## src/rtl/opb_master_arb.sv

```systemverilog
// opb_master_arb
//   Two-requester OPB master arbiter. Each requester (M0: UART message parser,
//   M1: host/debug parser) issues one-cycle RE/WE strobes. These are latched
//   into a single-entry pending slot per requester. The arbiter picks one
//   request round-robin and issues it on the OPB bus. It then waits for
//   OPB_XFER_ACK, giving up after TIMEOUT_CYCLES. Completion (ack, read data,
//   error) is returned to the owning requester.
//
// Ports
//   OPB_CLK, OPB_RST           clock, synchronous active-high reset
//   Mx_RE / Mx_WE              requester read / write strobe (both = write)
//   Mx_ADDR / Mx_DO            requester address / write data, valid with strobe
//   Mx_BUSY                    requester has a pending or in-flight request
//   Mx_ACK / Mx_ERR            one-cycle completion pulse / timeout flag
//   Mx_DI                      read data returned to requester
//   OPB_ADDR / OPB_DO          bus address / write data (held until next grant)
//   OPB_RE / OPB_WE            one-cycle bus strobes
//   OPB_DI / OPB_XFER_ACK      slave read data / transfer acknowledge
//   TIMEOUT_CNT                saturating count of timed-out transactions
module opb_master_arb #(
  parameter logic [15:0] TIMEOUT_CYCLES = 16'd1024,
  parameter logic [31:0] TIMEOUT_DATA   = 32'h0000_0000
) (
  input  logic        OPB_CLK,
  input  logic        OPB_RST,
  input  logic        M0_RE,
  input  logic        M0_WE,
  input  logic [31:0] M0_ADDR,
  input  logic [31:0] M0_DO,
  output logic        M0_BUSY,
  output logic        M0_ACK,
  output logic        M0_ERR,
  output logic [31:0] M0_DI,
  input  logic        M1_RE,
  input  logic        M1_WE,
  input  logic [31:0] M1_ADDR,
  input  logic [31:0] M1_DO,
  output logic        M1_BUSY,
  output logic        M1_ACK,
  output logic        M1_ERR,
  output logic [31:0] M1_DI,
  output logic [31:0] OPB_ADDR,
  output logic [31:0] OPB_DO,
  output logic        OPB_RE,
  output logic        OPB_WE,
  input  logic [31:0] OPB_DI,
  input  logic        OPB_XFER_ACK,
  output logic [7:0]  TIMEOUT_CNT
);

  typedef enum logic [1:0] {IDLE, ISSUE, WAIT, RESP} state_t;

  state_t      state, state_n;
  logic        pend0, pend1;
  logic        wr0, wr1;
  logic [31:0] addr0, addr1, do0, do1;
  logic        last_grant;
  logic        grant, grant_n;
  logic        cur_wr;
  logic [15:0] timer;
  logic        grant_now, go_resp, timed_out;
  logic        wr_sel;

  assign M0_BUSY = pend0;
  assign M1_BUSY = pend1;
  assign wr_sel  = grant_n ? wr1 : wr0;

  always_comb begin
    state_n   = state;
    grant_n   = grant;
    grant_now = 1'b0;
    go_resp   = 1'b0;
    timed_out = 1'b0;
    case (state)
      IDLE: begin
        if (pend0 || pend1) begin
          grant_now = 1'b1;
          state_n   = ISSUE;
          if (pend0 && pend1) grant_n = ~last_grant;
          else                grant_n = pend1;
        end
      end
      ISSUE: begin
        if (OPB_XFER_ACK) begin
          state_n = RESP;
          go_resp = 1'b1;
        end else begin
          state_n = WAIT;
        end
      end
      WAIT: begin
        if (OPB_XFER_ACK) begin
          state_n = RESP;
          go_resp = 1'b1;
        end else if (timer == TIMEOUT_CYCLES - 16'd1) begin
          state_n   = RESP;
          go_resp   = 1'b1;
          timed_out = 1'b1;
        end
      end
      RESP:    state_n = IDLE;
      default: state_n = IDLE;
    endcase
  end

  always_ff @(posedge OPB_CLK) begin
    if (OPB_RST) state <= IDLE;
    else         state <= state_n;
  end

  always_ff @(posedge OPB_CLK) begin
    if (OPB_RST) begin
      pend0       <= 1'b0;
      pend1       <= 1'b0;
      wr0         <= 1'b0;
      wr1         <= 1'b0;
      addr0       <= '0;
      addr1       <= '0;
      do0         <= '0;
      do1         <= '0;
      last_grant  <= 1'b1;
      grant       <= 1'b0;
      cur_wr      <= 1'b0;
      timer       <= '0;
      OPB_RE      <= 1'b0;
      OPB_WE      <= 1'b0;
      OPB_ADDR    <= '0;
      OPB_DO      <= '0;
      M0_ACK      <= 1'b0;
      M0_ERR      <= 1'b0;
      M0_DI       <= '0;
      M1_ACK      <= 1'b0;
      M1_ERR      <= 1'b0;
      M1_DI       <= '0;
      TIMEOUT_CNT <= '0;
    end else begin
      // A strobe is only latched into an empty slot; the slot of the requester
      // being acknowledged stays full through RESP, so its strobe is dropped.
      if (!pend0 && (M0_RE || M0_WE)) begin
        pend0 <= 1'b1;
        addr0 <= M0_ADDR;
        do0   <= M0_DO;
        wr0   <= M0_WE;
      end
      if (!pend1 && (M1_RE || M1_WE)) begin
        pend1 <= 1'b1;
        addr1 <= M1_ADDR;
        do1   <= M1_DO;
        wr1   <= M1_WE;
      end
      if (state == RESP) begin
        last_grant <= grant;
        if (grant) pend1 <= 1'b0;
        else       pend0 <= 1'b0;
      end

      grant  <= grant_n;
      OPB_RE <= grant_now && !wr_sel;
      OPB_WE <= grant_now && wr_sel;
      if (grant_now) begin
        OPB_ADDR <= grant_n ? addr1 : addr0;
        OPB_DO   <= grant_n ? do1 : do0;
        cur_wr   <= wr_sel;
      end

      if (state == ISSUE)     timer <= '0;
      else if (state == WAIT) timer <= timer + 16'd1;

      // Completion is registered on the edge entering RESP so ACK/ERR/DI are
      // all visible together during the RESP cycle.
      M0_ACK <= go_resp && !grant;
      M1_ACK <= go_resp && grant;
      M0_ERR <= timed_out && !grant;
      M1_ERR <= timed_out && grant;
      if (go_resp && !cur_wr) begin
        if (grant) M1_DI <= timed_out ? TIMEOUT_DATA : OPB_DI;
        else       M0_DI <= timed_out ? TIMEOUT_DATA : OPB_DI;
      end
      if (timed_out && TIMEOUT_CNT != 8'hFF) TIMEOUT_CNT <= TIMEOUT_CNT + 8'd1;
    end
  end

endmodule

```

## config.mk

```make
export PLATFORM = asap7
export DESIGN_NAME = opb_master_arb
export DESIGN_NICKNAME = d
export VERILOG_FILES = /design/src/rtl/opb_master_arb.sv
export SDC_FILE = /design/constraint.sdc
export NUM_CORES = 1
export LEC_CHECK = 0
export BUFFER_PORTS_ARGS = -buffer_cell BUFx4_ASAP7_75t_R
export CORE_ASPECT_RATIO = 0.9
export CORE_MARGIN = 1
export CORE_UTILIZATION = 44
export CORNER = BC
export CTS_BUF_LIST = BUFx4_ASAP7_75t_R BUFx8_ASAP7_75t_R BUFx16f_ASAP7_75t_R
export DETAILED_ROUTE_END_ITERATION = 8
export GPL_TIMING_DRIVEN = 0
export PLACE_DENSITY_LB_ADDON = 0.1
export SLEW_MARGIN = 15
export SYNTH_ARGS = -nofsm -noshare
export SYNTH_HDL_FRONTEND = slang
export SYNTH_SLANG_ARGS = --single-unit
```

## constraint.sdc

```tcl
# times in ps, capacitances in fF
create_clock -name OPB_CLK -period 240 [get_ports OPB_CLK]
set_input_delay 24 -clock OPB_CLK [delete_from_list [all_inputs] [get_ports OPB_CLK]]
set_output_delay 24 -clock OPB_CLK [all_outputs]
set_load 1 [all_outputs]
```

* Word level (Yosys, flattened, before mapping) *
Index checks and enable logic that the tools add are counted.

operators by class
  bitwise operators = 2
  add/sub/neg operators = 2
  multiplexer cells = 26
  reduce and logical (&&, ||, !) cells = 24
  eq/ne operators = 7

operator list
  operator                                                                  count
  32-bit 2-to-1 mux                                                         3
  1-bit 2-to-1 mux                                                          18
  16-bit by 1-bit adder with 16-bit output (second input constant)          1
  16-bit by 10-bit equality test with 1-bit output (second input constant)  1
  1-bit logical AND                                                         11
  8-bit by 1-bit adder with 8-bit output (second input constant)            1
  8-bit != test (second input constant)                                     1
  2-bit one-hot mux with 4 select lines                                     1
  2-bit 2-to-1 mux                                                          3
  2-bit AND reduction                                                       3
  1-bit logical NOT                                                         5
  2-bit equality test (second input constant)                               2
  1-bit logical OR                                                          3
  3-bit != test (second input constant)                                     1
  2-bit by 1-bit equality test with 1-bit output (second input constant)    1
  2-bit logical NOT                                                         1
  2-bit != test (second input constant)                                     1
  1-bit inverter                                                            2
  1-bit one-hot mux with 2 select lines                                     1
  2-bit OR reduction                                                        1

storage, ports and cells
  input bits = 167
  output and inout bits = 144
  word-level logic and storage cells = 85
  register bits = 295

* Longest topological paths before layout *
  word-level depth = 7
  mapped depth = 8
  gate-level depth less buffers = 5

* Worst setup path after synthesis *
Ideal clock, no wire load.

  path kind = reg-to-reg
  start = register timer[5]
  end = register timer[14]
  path buffers = 0
  data required time = 225.1 ps
  clock period less this slack = 222.9 ps
  library setup time = 14.9 ps
  stages on the path, launching flop included = 6
  arrival = 208.0 ps
  setup slack = 17.1 ps
  path through = DFFHQNx1 OR5x1 OR5x2 OR5x1 XOR2x2 AND2x4

on the way
  cells in the longest elaborated chain, start to end = 1

RTL lines
  item                                      line  source
  start, declared                           60    logic [15:0] timer;
  start signal, assigned                    167   else if (state == WAIT) timer <= timer + 16'd1;
  16-bit by 1-bit adder with 16-bit output  167

No other way between the ends.
A chain may end at the register's enable or synchronous reset.

* Worst setup path after layout *
Ends and elaborated chain as after synthesis.

==> flow_summary.ini <==
[cts]
root_buffer = BUFx4
cts_max_level = 2
cts_buffer_depth = 3
clk_latency_ps = 71
clock_sinks = 295
cts_buffers = 35
clk_pin_slew_ps = 12
cts_resized = 0
tritoncts = done

[drt]
drtAntennaViolNets = 0
drt-total-wl_um = 4700
drc = 0
drtIter0Drc = 261
vias = 14900
vias_per_cell = 6.98
dr.pass1.iters = 4
routedWlPerCell_um = 2.20

[min_path]
min_to = addr1[1]
holdCritPathClass = in2reg
whs_path_depth = 4
min_from = M1_ADDR[1]

[placement]
port_buffers = 309
hpwlAfterDp_um = 3250
place_congestion = 0.549

[pwr]
switching_share = 0.254
power_uw = 4630
power_frac_comb = 0.207
power_frac_seq = 0.467
pwr-share-clk = 0.326
ir_worst_vdd_uv = 7440
switchingPower_uw = 1180
intPower_uw = 3460
cellLeakagePower_uw = 0.157
power_density_nw_per_um2 = 18800

[sta]
setup_viol = 0
slew_viol_final = 0
fin_worst_skew_ps = 4.47
slew_headroom = 0.829
post-route-min-period_ps = 227
worstMarginPinSlew_ps = 54.7
rsz0062_at_grt = no
max_freq_mhz = 4410
setup_tns_ps = 0
fin_crit_sh = 0.944
hold_violations = 0

[worst_setup_path]
reg2reg_to = timer[14]
r2r_setup_slack_ps = 13
startpoint_type = flop
crit_type = reg2reg
cp_max_fo = 5
crit_start = timer[5]
r2r-start = timer[5]
cp.arrival_ps = 289
crit_required_ps = 302
crit_path_end_kind = flop
r2r_cells = 5

[synth]
yosysWarnings = 1
ys_seq_area_frac = 0.498
ys_ff_latch = 295
synth-main-ff-cell = DFFHQNx1
ys_types = 34
async_flop_share = 0
synthesis.area_um2 = 173
syn_inst = 1232
syn_area_per_cell_um2 = 0.140
syn-num-nets = 1399

[floorplan]
pin_count = 311
die_height_um = 20.8
rows = 69
core-area_um2 = 388
die_x_um = 22.9
start_util = 0.445
die_area_um2 = 476

[cells_and_area]
n_fill_cell = 2016
syn_to_final_growth_pct = 42.3
n_antenna_cell = 0
final_nets = 2147
drive_above_1_share = 0.549

[global_routing]
grt_pass1_wl_um = 7120
grt_max_degree = 12
overflow = 0
grt_usage = 0.115
grt_pass1_vias = 14000

[status]
status = completed

[job]
drv_cap = 0
flip-flops by register name, indices dropped and copies added, names as in the netlist, 2 cells and up:
| name | cells |
|---|---|
| timer | 16 |
| addr0 | 32 |
| TIMEOUT_CNT | 8 |
| OPB_DO | 32 |
| do1 | 32 |
| do0 | 32 |
| state | 2 |
| M0_DI | 32 |
| M1_DI | 32 |
| OPB_ADDR | 32 |
| addr1 | 32 |
layout make-up:
type / count / area, um^2 / area share
flip-flops and latches: 295 / 86.0 / 0.350
inverters: 155 / 6.79 / 0.0276
well taps: 138 / 4.02 / 0.0164
clock buffers: 54 / 8.21 / 0.0334
plain buffers: 109 / 8.05 / 0.0327
multi-input cells: 673 / 72.0 / 0.293
clock inverters: 2 / 0.117 / 0.000474
repair buffers: 711 / 60.8 / 0.247
placed cells by master, fill, tap and decap left out, drive strengths merged, types with 5 or more instances in the layout:
cell type,count
AND2,7
AND3,53
AO21,74
AO221,64
BUF,874
DFFHQN,295
INV,157
NAND2,144
NOR2,11
OA211,197
OAI21,73
OR2,6
OR3,17
OR5,5
Yosys cell counts, types with 2 or more instances:
| library cell | instances | area [um^2] |
|---|---|---|
| AND2x2 | 6 | 0.525 |
| AND3x1 | 52 | 4.55 |
| AND4x1 | 2 | 0.204 |
| AND5x1 | 3 | 0.350 |
| AO21x1 | 74 | 6.47 |
| AO221x1 | 64 | 9.33 |
| AOI21x1 | 4 | 0.467 |
| BUFx2 | 102 | 7.44 |
| BUFx3 | 7 | 0.612 |
| DFFHQNx1 | 295 | 86.0 |
| INVx1 | 154 | 6.74 |
| NAND2x1 | 144 | 12.6 |
| NAND3x1 | 2 | 0.321 |
| NOR2x1 | 11 | 0.962 |
| OA211x2 | 197 | 23.0 |
| OAI21x1 | 73 | 8.51 |
| OR2x2 | 5 | 0.437 |
| OR3x1 | 16 | 1.40 |
| OR5x1 | 4 | 0.467 |
| XNOR2x2 | 2 | 0.321 |
| XOR2x2 | 2 | 0.321 |
metal layers:
layer | GRT usage | part of all wire | wire (um) | vias up
M7 | 0 | 0 | 0 | -
M6 | 0 | 0.00043 | 2 | 0
M5 | 0.0383 | 0.047 | 220 | 2
M4 | 0.0316 | 0.089 | 417 | 233
M3 | 0.222 | 0.46 | 2180 | 949
M2 | 0.271 | 0.40 | 1890 | 7938
M1 | - | - | - | 5798
stage by stage:
step / util / cell area, um^2 / std cells / setup slack [ps] / hold WS (ps)
3_5_place_dp: 0.537 / 208 / 1679 / 9.07 / 34.9
4_1_cts: 0.624 / 242 / 2083 / 14.0 / -18.6
3_3_place_gp: 0.537 / 208 / 1679 / 10.1 / 34.8
2_1_floorplan: - / 173 / 1232 / 17.1 / 34.0
5_1_grt: 0.634 / 246 / 2137 / 6.52 / 0.0147
6_report: 0.634 / 246 / 2137 / 13.3 / 3.73
critical path, cell delays in order, from the launching register on:
cell and delay [ps]:
DFFHQNx1 44, OR5x1 38, OR5x2 47, OR5x1 45, XOR2x2 30, AND2x4 13
what timing repair did:
item	4_1_cts	5_1_grt
hold buffers	348	54
setup buffers	0	0
endpoints found under the hold margin	209	54
worst max-delay path by stage:
| stage | to | slack (ps) | cells past startpoint |
|---|---|---|---|
| after global placement | timer[14] | 10 | 5 |
| after detailed placement | timer[14] | 9 | 5 |
| after global routing | M0_DI[20] | 7 | 7 |
| final | timer[14] | 13 | 5 |
| after CTS | timer[14] | 14 | 5 |
| after floorplan | timer[14] | 17 | 5 |
logic make-up (layout without fill, tap and decap cells):
group	count (synthesis)	count (layout)	synth area share
xor+xnor	4	4	0.00371
flops	295	295	0.498
compound gates	417	417	0.281
buf+inv	264	1031	0.0858
simple gates	252	252	0.132
power by group through the flow:
stage / registers [uW] / logic [uW] / clock network, uW
floorplan: 2210 / 510 / 0
global placement: 2220 / 801 / 0
detailed placement: 2220 / 802 / 0
CTS: 2170 / 935 / 1520
global route: 2170 / 999 / 1570
finish: 2160 / 958 / 1510
No activity file was read; power rests on OpenSTA's default activity.
